===== config.mk =====
export PLATFORM = ihp-sg13g2
export DESIGN_NAME = digital_clock_lcd
export DESIGN_NICKNAME = d
export VERILOG_FILES = /design/src/rtl/clock_pkg.sv /design/src/rtl/lcd_byte_writer.sv /design/src/rtl/digital_clock_lcd.sv
export SDC_FILE = /design/constraint.sdc
export NUM_CORES = 1
export LEC_CHECK = 0
export ABC_CLOCK_PERIOD_IN_PS = 4030
export BUFFER_PORTS_ARGS = -buffer_cell sg13g2_buf_2
export CAP_MARGIN = 10
export CORE_UTILIZATION = 55
export CTS_CLUSTER_DIAMETER = 50
export DETAILED_ROUTE_END_ITERATION = 7
export GPL_TIMING_DRIVEN = 0
export PLACE_DENSITY = 0.81
export SETUP_SLACK_MARGIN = 0.02
export SLEW_MARGIN = 10
export SYNTH_ARGS = -nofsm -noshare
export SYNTH_HDL_FRONTEND = slang
export SYNTH_SLANG_ARGS = --single-unit

===== constraint.sdc =====
create_clock -name clock -period 4.03 [get_ports clock]
set_input_delay 0.403 -clock clock [delete_from_list [all_inputs] [get_ports clock]]
set_output_delay 0.403 -clock clock [all_outputs]
set_load 0.02 [all_outputs]

===== src/rtl/clock_pkg.sv =====
// Shared definitions for the digital clock / LCD project.
//   - bcd_t        : one BCD digit
//   - LCD_*        : HD44780 command bytes used by the sequencer
//   - ASCII_*      : characters placed on the display
//   - seq_state_t  : LCD sequencer phases
//   - bcd_ascii()  : BCD digit to printable ASCII
package clock_pkg;

  typedef logic [3:0] bcd_t;

  localparam logic [7:0] LCD_FUNC_SET = 8'h38;  // 8-bit bus, 2 lines, 5x8 font
  localparam logic [7:0] LCD_DISP_ON  = 8'h0C;  // display on, cursor off
  localparam logic [7:0] LCD_ENTRY    = 8'h06;  // increment, no shift
  localparam logic [7:0] LCD_CLEAR    = 8'h01;
  localparam logic [7:0] LCD_LINE1    = 8'h80;
  localparam logic [7:0] LCD_LINE2    = 8'hC0;

  localparam logic [7:0] ASCII_0     = 8'h30;
  localparam logic [7:0] ASCII_SPACE = 8'h20;
  localparam logic [7:0] ASCII_COLON = 8'h3A;
  localparam logic [7:0] ASCII_A     = 8'h41;
  localparam logic [7:0] ASCII_E     = 8'h45;
  localparam logic [7:0] ASCII_I     = 8'h49;
  localparam logic [7:0] ASCII_M     = 8'h4D;
  localparam logic [7:0] ASCII_N     = 8'h4E;
  localparam logic [7:0] ASCII_P     = 8'h50;
  localparam logic [7:0] ASCII_R     = 8'h52;
  localparam logic [7:0] ASCII_S     = 8'h53;
  localparam logic [7:0] ASCII_T     = 8'h54;
  localparam logic [7:0] ASCII_U     = 8'h55;

  typedef enum logic [1:0] {
    SEQ_POWER,    // idle steps after reset
    SEQ_INIT,     // four init commands
    SEQ_CLRWAIT,  // idle steps while the clear command completes
    SEQ_FRAME     // 21-step refresh frame, repeats forever
  } seq_state_t;

  function automatic logic [7:0] bcd_ascii(input bcd_t d);
    return ASCII_0 + {4'h0, d};
  endfunction

endpackage


===== src/rtl/lcd_byte_writer.sv =====
// One LCD bus transfer per step of STEP_CYCLES cycles.
//   clk, rst_n : clock, asynchronous active-low reset
//   start      : accepted while done=1; latches byte_in/rs_in/strobe
//   strobe     : 1 = pulse E during the step, 0 = idle (timing-only) step
//   done       : high while idle and in the last cycle of a step, so
//                back-to-back starts give gapless steps
//   e, rs, data: registered LCD pins; rs/data hold for the whole step
module lcd_byte_writer
  import clock_pkg::*;
#(
  parameter int STEP_CYCLES = 5000
) (
  input  logic       clk,
  input  logic       rst_n,
  input  logic       start,
  input  logic       strobe,
  input  logic       rs_in,
  input  logic [7:0] byte_in,
  output logic       done,
  output logic       e,
  output logic       rs,
  output logic [7:0] data
);

  localparam int CW = $clog2(STEP_CYCLES + 1);
  localparam logic [CW-1:0] LAST  = CW'(STEP_CYCLES - 1);
  localparam logic [CW-1:0] E_ON  = CW'(STEP_CYCLES / 4);
  localparam logic [CW-1:0] E_OFF = CW'(3 * STEP_CYCLES / 4);

  logic          busy;
  logic          strobe_q;
  logic [CW-1:0] cnt;
  logic [CW-1:0] cnt_nxt;
  logic          last;

  assign last    = busy && (cnt == LAST);
  assign done    = !busy || last;
  assign cnt_nxt = cnt + 1'b1;

  // e is registered from the next count so it is high exactly while
  // cnt lies in [E_ON, E_OFF).
  always_ff @(posedge clk or negedge rst_n) begin
    if (!rst_n) begin
      busy     <= 1'b0;
      strobe_q <= 1'b0;
      cnt      <= '0;
      e        <= 1'b0;
      rs       <= 1'b0;
      data     <= '0;
    end else if (start && done) begin
      busy     <= 1'b1;
      strobe_q <= strobe;
      cnt      <= '0;
      e        <= 1'b0;
      rs       <= rs_in;
      data     <= byte_in;
    end else if (busy && !last) begin
      cnt <= cnt_nxt;
      e   <= strobe_q && (cnt_nxt >= E_ON) && (cnt_nxt < E_OFF);
    end else begin
      busy <= 1'b0;
      e    <= 1'b0;
    end
  end

endmodule


===== src/rtl/digital_clock_lcd.sv =====
// 24-hour BCD real-time clock with keypad time-set, driving an HD44780 LCD.
//   clock  : system clock
//   reset  : asynchronous active-low reset
//   mode   : [0] time-set, [1] 12-hour display, [6:2] unused
//   button : [9:0] digits, [10] cursor back, [11] cursor forward
//   E/RS/RW/DATA : write-only 8-bit LCD bus (RW tied low)
module digital_clock_lcd
  import clock_pkg::*;
#(
  parameter int SEC_CYCLES      = 100_000_000,
  parameter int LCD_STEP_CYCLES = 5000,
  parameter int POWERUP_STEPS   = 400,
  parameter int CLEAR_STEPS     = 40
) (
  input  logic        clock,
  input  logic        reset,
  input  logic [6:0]  mode,
  input  logic [11:0] button,
  output logic        E,
  output logic        RS,
  output logic        RW,
  output logic [7:0]  DATA
);

  localparam int PW   = $clog2(SEC_CYCLES);
  localparam int IW_P = $clog2(POWERUP_STEPS + 1);
  localparam int IW_C = $clog2(CLEAR_STEPS + 1);
  localparam int IW_M = (IW_P > IW_C) ? IW_P : IW_C;
  localparam int IW   = (IW_M > 5) ? IW_M : 5;

  logic          unused_mode;
  logic [PW-1:0] presc;
  logic          tick;
  bcd_t          ht, hu, mt, mu, st, su;
  logic [2:0]    cursor;
  logic          mode0_q;
  logic [11:0]   btn_p0, btn_p1, btn_p2;
  logic [11:0]   edges;
  logic          key_vld;
  logic [3:0]    key;
  logic          legal;

  assign unused_mode = ^mode[6:2];
  assign RW          = 1'b0;
  assign tick        = !mode[0] && (presc == PW'(SEC_CYCLES - 1));
  assign edges       = btn_p1 & ~btn_p2;

  // Only the lowest-numbered rising edge acts.
  always_comb begin
    key_vld = 1'b0;
    key     = '0;
    for (int i = 11; i >= 0; i--) begin
      if (edges[i]) begin
        key_vld = 1'b1;
        key     = 4'(i);
      end
    end
  end

  always_comb begin
    legal = 1'b1;
    case (cursor)
      3'd0:       legal = (key <= 4'd2);
      3'd1:       legal = (ht == 4'd2) ? (key <= 4'd3) : 1'b1;
      3'd2, 3'd4: legal = (key <= 4'd5);
      default:    legal = 1'b1;
    endcase
  end

  // Stage p0/p1: synchronizer; p2: previous value for edge detect.
  always_ff @(posedge clock or negedge reset) begin
    if (!reset) begin
      btn_p0 <= '0;
      btn_p1 <= '0;
      btn_p2 <= '0;
    end else begin
      btn_p0 <= button;
      btn_p1 <= btn_p0;
      btn_p2 <= btn_p1;
    end
  end

  always_ff @(posedge clock or negedge reset) begin
    if (!reset) begin
      presc   <= '0;
      mode0_q <= 1'b0;
      cursor  <= '0;
      {ht, hu, mt, mu, st, su} <= '0;
    end else begin
      mode0_q <= mode[0];
      if (mode[0] || tick) presc <= '0;
      else                 presc <= presc + 1'b1;

      if (tick) begin
        if (su != 4'd9) su <= su + 1'b1;
        else begin
          su <= '0;
          if (st != 4'd5) st <= st + 1'b1;
          else begin
            st <= '0;
            if (mu != 4'd9) mu <= mu + 1'b1;
            else begin
              mu <= '0;
              if (mt != 4'd5) mt <= mt + 1'b1;
              else begin
                mt <= '0;
                if (ht == 4'd2 && hu == 4'd3) begin
                  ht <= '0;
                  hu <= '0;
                end else if (hu == 4'd9) begin
                  hu <= '0;
                  ht <= ht + 1'b1;
                end else hu <= hu + 1'b1;
              end
            end
          end
        end
      end else if (mode[0] && !mode0_q) begin
        cursor <= '0;
      end else if (mode[0] && key_vld) begin
        if (key <= 4'd9) begin
          if (legal) begin
            case (cursor)
              3'd0: begin
                ht <= key;
                if (key == 4'd2 && hu > 4'd3) hu <= 4'd3;
              end
              3'd1:    hu <= key;
              3'd2:    mt <= key;
              3'd3:    mu <= key;
              3'd4:    st <= key;
              default: su <= key;
            endcase
            cursor <= (cursor == 3'd5) ? 3'd0 : cursor + 1'b1;
          end
        end else if (key == 4'd10) begin
          cursor <= (cursor == 3'd0) ? 3'd5 : cursor - 1'b1;
        end else begin
          cursor <= (cursor == 3'd5) ? 3'd0 : cursor + 1'b1;
        end
      end
    end
  end

  // Displayed hour: 24-hour value or its 12-hour form.
  logic [4:0] h24, hshow;
  bcd_t       dht, dhu;
  logic       pm;

  always_comb begin
    h24   = 5'({1'b0, ht}) * 5'd10 + 5'({1'b0, hu});
    pm    = (h24 >= 5'd12);
    hshow = h24;
    if (mode[1]) begin
      if (h24 == 5'd0)       hshow = 5'd12;
      else if (h24 > 5'd12)  hshow = h24 - 5'd12;
    end
    if (hshow >= 5'd20) begin
      dht = 4'd2;
      dhu = 4'(hshow - 5'd20);
    end else if (hshow >= 5'd10) begin
      dht = 4'd1;
      dhu = 4'(hshow - 5'd10);
    end else begin
      dht = 4'd0;
      dhu = 4'(hshow);
    end
  end

  // Sequence ROM: what the next step sends, sampled as the step starts.
  seq_state_t    seq_st;
  logic [IW-1:0] idx;
  logic [4:0]    fidx;
  logic          wr_done, w_strobe, w_rs;
  logic [7:0]    w_byte;

  assign fidx = idx[4:0];

  always_comb begin
    w_strobe = 1'b0;
    w_rs     = 1'b0;
    w_byte   = '0;
    case (seq_st)
      SEQ_INIT: begin
        w_strobe = 1'b1;
        case (fidx[1:0])
          2'd0:    w_byte = LCD_FUNC_SET;
          2'd1:    w_byte = LCD_DISP_ON;
          2'd2:    w_byte = LCD_ENTRY;
          default: w_byte = LCD_CLEAR;
        endcase
      end
      SEQ_FRAME: begin
        w_strobe = 1'b1;
        w_rs     = 1'b1;
        w_byte   = ASCII_SPACE;
        case (fidx)
          5'd0:  begin w_rs = 1'b0; w_byte = LCD_LINE1; end
          5'd1:  w_byte = ASCII_T;
          5'd2:  w_byte = ASCII_I;
          5'd3:  w_byte = ASCII_M;
          5'd4:  w_byte = ASCII_E;
          5'd6:  w_byte = bcd_ascii(dht);
          5'd7:  w_byte = bcd_ascii(dhu);
          5'd8:  w_byte = ASCII_COLON;
          5'd9:  w_byte = bcd_ascii(mt);
          5'd10: w_byte = bcd_ascii(mu);
          5'd11: w_byte = ASCII_COLON;
          5'd12: w_byte = bcd_ascii(st);
          5'd13: w_byte = bcd_ascii(su);
          5'd14: begin w_rs = 1'b0; w_byte = LCD_LINE2; end
          5'd15: w_byte = mode[0] ? ASCII_S : ASCII_R;
          5'd16: w_byte = mode[0] ? ASCII_E : ASCII_U;
          5'd17: w_byte = mode[0] ? ASCII_T : ASCII_N;
          5'd19: w_byte = mode[1] ? (pm ? ASCII_P : ASCII_A) : ASCII_SPACE;
          5'd20: w_byte = mode[1] ? ASCII_M : ASCII_SPACE;
          default: w_byte = ASCII_SPACE;
        endcase
      end
      default: ;
    endcase
  end

  // A new step is issued every time the writer is ready.
  always_ff @(posedge clock or negedge reset) begin
    if (!reset) begin
      seq_st <= SEQ_POWER;
      idx    <= '0;
    end else if (wr_done) begin
      case (seq_st)
        SEQ_POWER:
          if (idx == IW'(POWERUP_STEPS - 1)) begin
            seq_st <= SEQ_INIT;
            idx    <= '0;
          end else idx <= idx + 1'b1;
        SEQ_INIT:
          if (idx == IW'(3)) begin
            seq_st <= (CLEAR_STEPS > 1) ? SEQ_CLRWAIT : SEQ_FRAME;
            idx    <= '0;
          end else idx <= idx + 1'b1;
        SEQ_CLRWAIT:
          if (idx == IW'(CLEAR_STEPS - 2)) begin
            seq_st <= SEQ_FRAME;
            idx    <= '0;
          end else idx <= idx + 1'b1;
        default:
          idx <= (idx == IW'(20)) ? '0 : idx + 1'b1;
      endcase
    end
  end

  lcd_byte_writer #(
    .STEP_CYCLES(LCD_STEP_CYCLES)
  ) u_writer (
    .clk     (clock),
    .rst_n   (reset),
    .start   (wr_done),
    .strobe  (w_strobe),
    .rs_in   (w_rs),
    .byte_in (w_byte),
    .done    (wr_done),
    .e       (E),
    .rs      (RS),
    .data    (DATA)
  );

endmodule


==> results of run 1 <==
layout make-up:
cell class / instances / area share (%)
buffer: 70 / 4.040
clock buffer: 49 / 9.679
timing repair buffer: 83 / 4.156
tie: 2 / 0.09340
clock inverter: 1 / 0.03503
inverter: 32 / 1.133
sequential: 127 / 40.04
multi-input combinational: 655 / 40.83
state kept, by name, summed over array words and instances, names as in the netlist, 8 cells and up:
register and cells:
presc 27, u_writer.cnt 13, btn_p0 12, btn_p1 12
btn_p2 12, idx 9, u_writer.data 8
routing by layer:
layer | GRT usage (%) | vias to the layer above | share of wire, % | routed length (um)
Metal1 | - | 3389 | - | -
Metal2 | 22.74 | 2951 | 52 | 12520
Metal3 | 14.17 | 195 | 44 | 10500
Metal4 | 0.1222 | 2 | 4.2 | 997
Metal5 | 0 | - | 0.037 | 9
how the worst min path moves through the flow:
stage / start / slack (ns) / end / cells after the start
final: button[5] / 0.12 / btn_p0[5] / 1
after global routing: button[11] / 0.08 / btn_p0[11] / 1
after CTS: button[9] / 0.09 / btn_p0[9] / 1
after detailed placement: btn_p0[11] / 0.18 / btn_p1[11] / 0
after global placement: btn_p0[1] / 0.18 / btn_p1[1] / 0
after floorplan: btn_p0[0] / 0.18 / btn_p1[0] / 0
cell usage after synthesis:
master | number | area, um^2
and4_1 | 6 | 87.09
a21o_1 | 17 | 215.9
nand4_1 | 28 | 304.8
xnor2_1 | 30 | 435.5
nor2_2 | 1 | 10.89
nand3b_1 | 5 | 63.50
buf_8 | 2 | 47.17
nand2_1 | 69 | 500.8
tiehi | 1 | 7.258
inv_1 | 31 | 168.7
and2_1 | 18 | 163.3
nor2_1 | 99 | 718.5
nand2b_1 | 25 | 226.8
buf_2 | 12 | 108.9
and2_2 | 1 | 10.89
xor2_1 | 24 | 348.4
or4_1 | 4 | 58.06
nor3_1 | 23 | 208.7
a22oi_1 | 18 | 195.3
buf_1 | 47 | 341.1
or3_2 | 1 | 14.52
dfrbpq_1 | 127 | 6222
mux2_1 | 9 | 163.3
nand3_1 | 42 | 381.0
and3_1 | 6 | 76.20
o21ai_1 | 98 | 889.1
a221oi_1 | 6 | 87.09
nor2b_2 | 2 | 25.40
nor3_2 | 2 | 32.66
a21oi_1 | 56 | 508.0
tielo | 1 | 7.258
buf_4 | 9 | 130.6
or3_1 | 3 | 38.10
nand2_2 | 2 | 21.77
nor4_1 | 8 | 87.09
inv_2 | 1 | 7.258
or2_1 | 14 | 127.0
nor2b_1 | 38 | 344.7
cells by family after synthesis:
family | share of synthesized area, %
AO/OA/AOI/OAI | 14.16
XOR/XNOR | 5.856
buffers and inverters | 6.005
flip-flops | 46.48
multiplexers | 1.220
other | 0.1085
AND/OR/NAND/NOR | 26.16
critical path: stages:
cell and delay [ns]:
buf_2 0.06, buf_2 0.10, buf_1 0.18, or2_1 0.17, or4_1 0.23, nor2_1 0.11, nand2_1 0.18, buf_4 0.13
buf_1 0.16, buf_1 0.15, buf_1 0.19, nor3_1 0.13, nor2_1 0.06, o21ai_1 0.10
power by group:
part / internal, uW / total [uW] / switching (uW)
sequential: 1960 / 2030 / 65.8
clock: 1170 / 1640 / 464
combinational: 509 / 1280 / 766
total: 3650 / 4940 / 1300
stage by stage:
stage / power [uW] / worst slack, ns / utilization, % / instances
2_1_floorplan: 2956 / 2.284 / - / 886
3_3_place_gp: 3211 / 1.835 / 57.85 / 910
4_1_cts: 4946 / 1.967 / 66.09 / 1019
6_report: 4942 / 1.928 / 66.09 / 1019
3_5_place_dp: 3292 / 1.609 / 59.67 / 969
5_1_grt: 5167 / 1.703 / 66.09 / 1019
==> impl_metrics.env, run 1 <==
export IMPL_synthCells=886
export IMPL_grt_pass1_wl_mm=39.28
export IMPL_violations="fanout limit"
export IMPL_diodes=0
export IMPL_worstRegToRegCells=15
export IMPL_vias=6537
export IMPL_rrSetupSlack_ns=1.94
export IMPL_hold_violations=0
export IMPL_yosysWarnings=1
export IMPL_coreArea_um2=23510
export IMPL_fillCellCount=1134
export IMPL_synth_fp_nets=907
export IMPL_die_area_um2=36480
export IMPL_worstSetupStartpointType="input pin"
export IMPL_irDropWorstVdd_mv=4.766
export IMPL_clkLatencyLatePin_ns=0.37
export IMPL_drive_gt1_share_pct=10.40
export IMPL_numCtsBuffers=49
export IMPL_first_pass_iters=4
export IMPL_cts_sinks=127
export IMPL_drc=0
export IMPL_place_congestion=0.4924
export IMPL_criticalPathCategory="in2reg"
export IMPL_clkTransAtPathRegs_ns=0.02
export IMPL_drt_wl_total_mm=24.02
export IMPL_crit_start="mode[0]"
export IMPL_outcome="complete, but fails checks"
export IMPL_critical_path_required_ns=4.26
export IMPL_fin_setup_tns_ns=0
export IMPL_grt_max_degree=17
export IMPL_hp_class="in2reg"
export IMPL_final_cell_mix="127 x dfrbpq_1, 106 x buf_1, 99 x nor2_1"
export IMPL_setup_worst_path_end_class="flip-flop"
export IMPL_drv_fanout=1
export IMPL_reg2reg_to="u_writer.data[1]"
export IMPL_ant_nets=0
export IMPL_cts_hold_buf=0
export IMPL_postPlaceCellArea_um2=14030
export IMPL_fin_nets=1041
export IMPL_root_buffer="buf_8"
export IMPL_row_count=40
export IMPL_leakage_uw=0.6045
export IMPL_fmax_ghz=0.4757
export IMPL_dr_first_iter_drc_count=446
export IMPL_slew_headroom_pct=86.74
export IMPL_via_per_inst=6.415
export IMPL_multiInputGateArea_um2=6345
export IMPL_final_cell_area_um2=15540
export IMPL_ys_ff_latch=127
export IMPL_cp_arrival_ns=2.33
export IMPL_worstMarginPinSlew_ns=0.3324
export IMPL_tapCellCount=0
export IMPL_ys_types=38
export IMPL_overflow=0
export IMPL_avgRoutedWirePerCell_um=23.57
export IMPL_hpwl_mm=17.71
export IMPL_ctsResizeCount=0
export IMPL_drv_slew=0
export IMPL_fin_worst_skew_ns=0.01278
export IMPL_finalSetupViolations=0
export IMPL_syn_area_per_cell_um2=15.11
export IMPL_portBuffers=24
export IMPL_netlist_area_um2=13380
export IMPL_cp_max_fo=8
export IMPL_ioPinCount=32
export IMPL_fin_hold_ws_ns=0.1224
export IMPL_synth_seq_area_share_pct=46.48
export IMPL_die_h_um=191
export IMPL_regArea_um2=6222
export IMPL_fp_dieW_um=191
export IMPL_cts_tree="done"
export IMPL_grtUsageTotal_pct=9.031
export IMPL_period_share_pct=52.17
export IMPL_antenna_found_initial=0
export IMPL_r2r_start="ht[1]"
export IMPL_postCtsSetupBuffers=0
export IMPL_rsz0062_at_grt="false"
export IMPL_final_common_cell="dfrbpq_1"
export IMPL_start_util_pct=56.92
export IMPL_p_per_area_nw_per_um2=318.0
export IMPL_grt_pass1_vias=6501
export IMPL_cap_violations=0
export IMPL_period_minus_slack_ns=2.102
export IMPL_area_growth_pct=16.10
export IMPL_crit_end="mt[2]"
export IMPL_ctsHtreeMaxLevel=5
export IMPL_cts_buffer_depth=3
No activity file was read; power rests on OpenSTA's default activity.
==> run 2: changes to the inputs <==
--- a/config.mk
+++ b/config.mk
@@ -5,7 +5,7 @@
 export SDC_FILE = /design/constraint.sdc
 export NUM_CORES = 1
 export LEC_CHECK = 0
-export ABC_CLOCK_PERIOD_IN_PS = 4030
+export ABC_CLOCK_PERIOD_IN_PS = 2100
 export BUFFER_PORTS_ARGS = -buffer_cell sg13g2_buf_2
 export CAP_MARGIN = 10
 export CORE_UTILIZATION = 55
==> constraint.sdc (replaced) <==
create_clock -name clock -period 2.1 [get_ports clock]
set_input_delay 0.21 -clock clock [delete_from_list [all_inputs] [get_ports clock]]
set_output_delay 0.21 -clock clock [all_outputs]
set_load 0.02 [all_outputs]
==> run 2 against run 1 <==
  * The run still ends with fanout limit unresolved
  * Core utilization rose by 1.2 points
  * Non-clock buffer count grew 19
  * Hold slack improved by 0.068 ns
  * Cell count rose by 1.9%
  * Highest routed layer unchanged
==> impl_metrics.env, run 2 (same netlist as run 1, synthesis figures left out) <==
export IMPL_worstSetupStartpointType="flip-flop"
export IMPL_first_pass_iters=4
export IMPL_drive_gt1_share_pct=10.98
export IMPL_root_buffer="buf_8"
export IMPL_die_area_um2=36480
export IMPL_p_per_area_nw_per_um2=602.9
export IMPL_avgRoutedWirePerCell_um=24.49
export IMPL_grt_pass1_vias=6578
export IMPL_cap_violations=0
export IMPL_critical_path_required_ns=2.34
export IMPL_largestRegisters="presc: 27 flops, u_writer.cnt: 13 flops"
export IMPL_outcome="complete, but fails checks"
export IMPL_fin_nets=1060
export IMPL_largest_reg_flops=27
export IMPL_drv_slew=0
export IMPL_worstMarginPinSlew_ns=0.3277
export IMPL_fin_hold_ws_ns=0.1904
export IMPL_final_common_cell="dfrbpq_1"
export IMPL_cts_tree="done"
export IMPL_top_register="presc"
export IMPL_ant_nets=0
export IMPL_final_cell_mix="127 x dfrbpq_1, 105 x buf_1, 99 x nor2_1"
export IMPL_cp_arrival_ns=2.22
export IMPL_reg2reg_to="presc[23]"
export IMPL_worstRegToRegCells=12
export IMPL_crit_end="presc[23]"
export IMPL_metal4_length_mm=1.098
export IMPL_rsz0062_at_grt="false"
export IMPL_period_share_pct=94.24
export IMPL_clock_power_share_pct=33.2
export IMPL_cts_buffer_depth=3
export IMPL_drv_fanout=1
export IMPL_grtUsageTotal_pct=9.429
export IMPL_via_per_inst=6.449
export IMPL_p_int_uw=7025
export IMPL_grt_max_degree=17
export IMPL_dr_first_iter_drc_count=490
export IMPL_hp_class="reg2reg"
export IMPL_wl_metal3_mm=10.78
export IMPL_seqPwrFrac_pct=40.8
export IMPL_drt_metal2_wl_mm=13.54
export IMPL_fmax_ghz=0.5053
export IMPL_slew_headroom_pct=86.93
export IMPL_p_total_uw=9537
export IMPL_antenna_found_initial=0
export IMPL_coreArea_um2=23510
export IMPL_crit_start="presc[0]"
export IMPL_die_h_um=191
export IMPL_period_minus_slack_ns=1.979
export IMPL_place_congestion=0.4924
export IMPL_ioPinCount=32
export IMPL_vias=6694
export IMPL_combPwrFrac_pct=26.0
export IMPL_start_util_pct=56.92
export IMPL_hold_violations=0
export IMPL_drt_wl_total_mm=25.43
export IMPL_leakage_uw=0.5944
export IMPL_switchingPower_uw=2511
export IMPL_diodes=0
export IMPL_cp_max_fo=5
export IMPL_hpwl_mm=17.71
export IMPL_violations="fanout limit"
export IMPL_drc=0
export IMPL_fp_dieW_um=191
export IMPL_clkLatencyLatePin_ns=0.37
export IMPL_row_count=40
export IMPL_setup_worst_path_end_class="flip-flop"
export IMPL_r2r_start="presc[0]"
export IMPL_irDropWorstVdd_mv=9.083
export IMPL_rrSetupSlack_ns=0.12
export IMPL_finalSetupViolations=0
export IMPL_numCtsBuffers=49
export IMPL_area_growth_pct=18.18
export IMPL_overflow=0
export IMPL_cts_sinks=127
export IMPL_ctsHtreeMaxLevel=5
export IMPL_grt_pass1_wl_mm=40.72
export IMPL_criticalPathCategory="reg2reg"
export IMPL_fin_worst_skew_ns=0.01281
export IMPL_portBuffers=24
export IMPL_clkTransAtPathRegs_ns=0.02
export IMPL_tapCellCount=0
export IMPL_swShare_pct=26.34
==> run 2: cell types whose count changed in the layout (fill, tap and decap cells not counted) <==
cell | previous run | this run
buf_4 | 9 | 10
dlygate4sd3_1 | 0 | 13
nand2_1 | 69 | 68
buf_2 | 36 | 42
buf_1 | 106 | 105
nand2_2 | 2 | 3
==> run 2: power by group through the flow <==
stage               Sequential, uW  Clock [uW]  Combinational (uW)
floorplan                     3920           0                1750
global placement              3920           0                2250
detailed placement            3910           0                2400
CTS                           3890        3180                2430
global route                  3920        3320                2730
finish                        3890        3160                2480
==> run 2: repair_timing <==
| action | in CTS | in global routing |
|---|---|---|
| setup endpoints to repair | 0 | 32 |
| hold buffers | 13 | 0 |
| setup buffers | 0 | 6 |
| endpoints found under the hold margin | 13 | 0 |
| resized for setup | 0 | 8 |
==> run 2: per-stage QoR <==
stage | util (%) | TNS (ns) | area (um^2) | setup slack, ns | std cells
floorplan | - | 0 | 13380 | 0.4220 | 886
global placement | 57.85 | 0 | 13600 | 0.09758 | 910
detailed placement | 59.67 | -2.438 | 14030 | -0.1280 | 969
CTS | 66.99 | 0 | 15750 | 0.03929 | 1032
global route | 67.27 | 0 | 15820 | 0.01648 | 1038
finish | 67.27 | 0 | 15820 | 0.1210 | 1038
==> run 2: layout make-up <==
class / instances / area (um^2)
Clock inverter: 1 / 5.443
Multi-Input combinational cell: 655 / 6349
Clock buffer: 49 / 1504
Tie cell: 2 / 14.52
Timing Repair Buffer: 102 / 918.1
Fill cell: 1105 / 7697
Sequential cell: 127 / 6222
Inverter: 32 / 176.0
Buffer: 70 / 629.6
==> run 2: how the worst min path moves through the flow <==
stage               cells past startpoint  slack [ns]       start          to
detailed placement                      0        0.18  btn_p0[11]  btn_p1[11]
CTS                                     0        0.19   btn_p1[0]   btn_p2[0]
finish                                  0        0.19   btn_p0[9]   btn_p1[9]
global placement                        0        0.18   btn_p0[1]   btn_p1[1]
floorplan                               0        0.18   btn_p0[0]   btn_p1[0]
global route                            0        0.18   btn_p1[0]   btn_p2[0]
==> run 2: critical path, stage by stage (launching register included) <==
cell	delay (ns)
dfrbpq_1	0.22
and4_1	0.20
buf_8	0.09
nand4_1	0.13
buf_4	0.13
nor3_2	0.17
nor2b_2	0.19
and2_2	0.14
and2_1	0.13
buf_8	0.09
nand4_1	0.15
xor2_1	0.15
nor2_2	0.08
==> run 2: routing by layer <==
| layer | vias up | share of wire, % | track usage [%] |
|---|---|---|---|
| Metal5 | - | 0.035 | 0 |
| Metal1 | 3430 | - | - |
| Metal2 | 3061 | 53 | 24.37 |
| Metal4 | 2 | 4.3 | 0.1222 |
| Metal3 | 201 | 42 | 14.31 |
==> run 3: changes to the inputs <==
--- a/config.mk
+++ b/config.mk
@@ -12,6 +12,7 @@
 export CTS_CLUSTER_DIAMETER = 50
 export DETAILED_ROUTE_END_ITERATION = 7
 export GPL_TIMING_DRIVEN = 0
+export HOLD_SLACK_MARGIN = 0.03
 export PLACE_DENSITY = 0.81
 export SETUP_SLACK_MARGIN = 0.02
 export SLEW_MARGIN = 10
==> constraint.sdc (replaced) <==
create_clock -name clock -period 2.1 [get_ports clock]
set_input_delay 0.315 -clock clock [delete_from_list [all_inputs] [get_ports clock]]
set_output_delay 0.315 -clock clock [all_outputs]
set_load 0.02 [all_outputs]
==> run 3 against run 2 <==
  * The run still ends with fanout limit unresolved
  * Sequential cell count stayed put
  * Via count is 0.16% lower
  * Critical path depth stayed put
  * Global-route usage stayed put
  * Cell area hardly changed
  * Sequential power hardly changed
  * First-iteration DRC count is 3.5% lower
  * Non-clock buffer count stayed put
  * Fmax is 0.54% lower
==> impl_metrics.env, run 3 (same netlist as run 1, synthesis figures left out) <==
export IMPL_cp_arrival_ns=2.23
export IMPL_fin_worst_skew_ns=0.01232
export IMPL_stdcell_count=1038
export IMPL_ant_nets=0
export IMPL_cts_tree="done"
export IMPL_setup_worst_path_end_class="flip-flop"
export IMPL_drive_gt1_share_pct=11.08
export IMPL_setup_ws_ns=0.1102
export IMPL_cts_buffer_depth=3
export IMPL_final_cell_area_um2=15820
export IMPL_worstMarginPinSlew_ns=0.3485
export IMPL_ctsHtreeMaxLevel=5
export IMPL_outcome="complete, but fails checks"
export IMPL_largestRegisters="presc: 27 flops, u_writer.cnt: 13 flops"
export IMPL_p_int_uw=7025
export IMPL_cap_violations=0
export IMPL_clock_power_share_pct=33.2
export IMPL_start_util_pct=56.92
export IMPL_coreArea_um2=23510
export IMPL_die_h_um=191
export IMPL_drt_wl_total_mm=25.43
export IMPL_area_growth_pct=18.19
export IMPL_worstSetupStartpointType="flip-flop"
export IMPL_postPlaceCellArea_um2=14030
export IMPL_root_buffer="buf_8"
export IMPL_clkTransAtPathRegs_ns=0.03
export IMPL_finalSetupViolations=0
export IMPL_regArea_um2=6222
export IMPL_dr_first_iter_drc_count=473
export IMPL_cp_max_fo=5
export IMPL_final_cell_mix="127 x dfrbpq_1, 104 x buf_1, 99 x nor2_1"
export IMPL_row_count=40
export IMPL_violations="fanout limit"
export IMPL_final_common_cell="dfrbpq_1"
export IMPL_critical_path_required_ns=2.34
export IMPL_hpwl_mm=17.71
export IMPL_rrSetupSlack_ns=0.11
export IMPL_fin_nets=1060
export IMPL_p_per_area_nw_per_um2=602.9
export IMPL_leakage_uw=0.5941
export IMPL_fillCellCount=1106
export IMPL_grtUsageTotal_pct=9.429
export IMPL_numCtsBuffers=49
export IMPL_reg2reg_to="presc[23]"
export IMPL_drc=0
export IMPL_min_to="btn_p1[7]"
export IMPL_dp_cells=969
export IMPL_grt_pass1_wl_mm=40.72
export IMPL_drv_fanout=1
export IMPL_seqPwrFrac_pct=40.8
export IMPL_cts_sinks=127
export IMPL_min_from="btn_p0[7]"
export IMPL_fp_dieW_um=191
export IMPL_period_share_pct=94.75
export IMPL_slew_headroom_pct=86.10
export IMPL_p_total_uw=9538
export IMPL_fin_setup_tns_ns=0
export IMPL_criticalPathCategory="reg2reg"
export IMPL_avgRoutedWirePerCell_um=24.50
export IMPL_hold_depth=0
export IMPL_period_minus_slack_ns=1.990
export IMPL_hold_violations=0
export IMPL_grt_max_degree=17
export IMPL_grt_pass1_vias=6578
export IMPL_swShare_pct=26.34
export IMPL_largest_reg_flops=27
export IMPL_overflow=0
export IMPL_fmax_ghz=0.5026
export IMPL_pre_cts_ws_ns=-0.2330
export IMPL_antenna_found_initial=0
export IMPL_die_area_um2=36480
export IMPL_clkLatencyLatePin_ns=0.37
export IMPL_diodes=0
export IMPL_via_per_inst=6.438
export IMPL_multiInputGateArea_um2=6349
export IMPL_place_congestion=0.4924
export IMPL_vias=6683
export IMPL_portBuffers=24
export IMPL_top_register="presc"
export IMPL_worstRegToRegCells=12
export IMPL_ioPinCount=32
export IMPL_r2r_start="presc[0]"
export IMPL_combPwrFrac_pct=26.0
export IMPL_switchingPower_uw=2512
export IMPL_drv_slew=0
export IMPL_irDropWorstVdd_mv=9.078
export IMPL_tapCellCount=0
export IMPL_rsz0062_at_grt="false"
export IMPL_hp_class="reg2reg"
export IMPL_first_pass_iters=5
[run 3: metrics by stage]
step | hold WS, ns | utilization, %
final | 0.1903 | 67.28
after global routing | 0.1838 | 67.28
after CTS | 0.1871 | 66.99
after detailed placement | 0.1842 | 59.67
after global placement | 0.1844 | 57.85
after floorplan | 0.1836 | -
[run 3: layer usage]
| metal | track usage, % | vias up | wire length (um) |
|---|---|---|---|
| Metal5 | 0 | - | 17 |
| Metal3 | 14.31 | 181 | 10740 |
| Metal1 | - | 3426 | - |
| Metal2 | 24.37 | 3073 | 13720 |
| Metal4 | 0.1222 | 3 | 946 |
[run 3: area by class of cell]
cell class,instances,share of cell area [%]
flip-flops and latches,127,39.33
repair buffers,102,5.815
inverters,32,1.113
plain buffers,70,3.980
clock buffers,49,9.508
clock inverters,1,0.03441
multi-input cells,655,40.13
tie cells,2,0.09175
[run 3: how the worst max path moves through the flow]
stage	slack, ns	start	end
finish	0.11	presc[0]	presc[23]
CTS	0.04	ht[1]	u_writer.data[1]
global route	0.02	presc[0]	presc[23]
detailed placement	-0.23	mode[0]	presc[4]
floorplan	0.42	presc[0]	presc[23]
global placement	-0.007	reset	u_writer.data[5]
[run 3: power groups by stage]
| stage | clock network [uW] | registers [uW] | logic (uW) |
|---|---|---|---|
| floorplan | 0 | 3920 | 1750 |
| global placement | 0 | 3920 | 2250 |
| detailed placement | 0 | 3910 | 2400 |
| CTS | 3180 | 3890 | 2430 |
| global route | 3320 | 3920 | 2730 |
| finish | 3160 | 3890 | 2480 |
[run 3: timing repair]
item / CTS / global route
endpoints found under the hold margin: 13 / 0
gates resized for setup: 0 / 9
hold buffers: 13 / 0
setup buffers: 0 / 6
endpoints found under the setup margin: 0 / 32
[run 3: worst max-delay path, stage by stage, from the launching register on]
cell      delay, ns
dfrbpq_1       0.22
and4_1         0.20
buf_8          0.09
nand4_1        0.13
buf_4          0.13
nor3_2         0.18
nor2b_2        0.19
and2_2         0.14
and2_1         0.13
buf_8          0.09
nand4_1        0.15
xor2_1         0.15
nor2_2         0.08
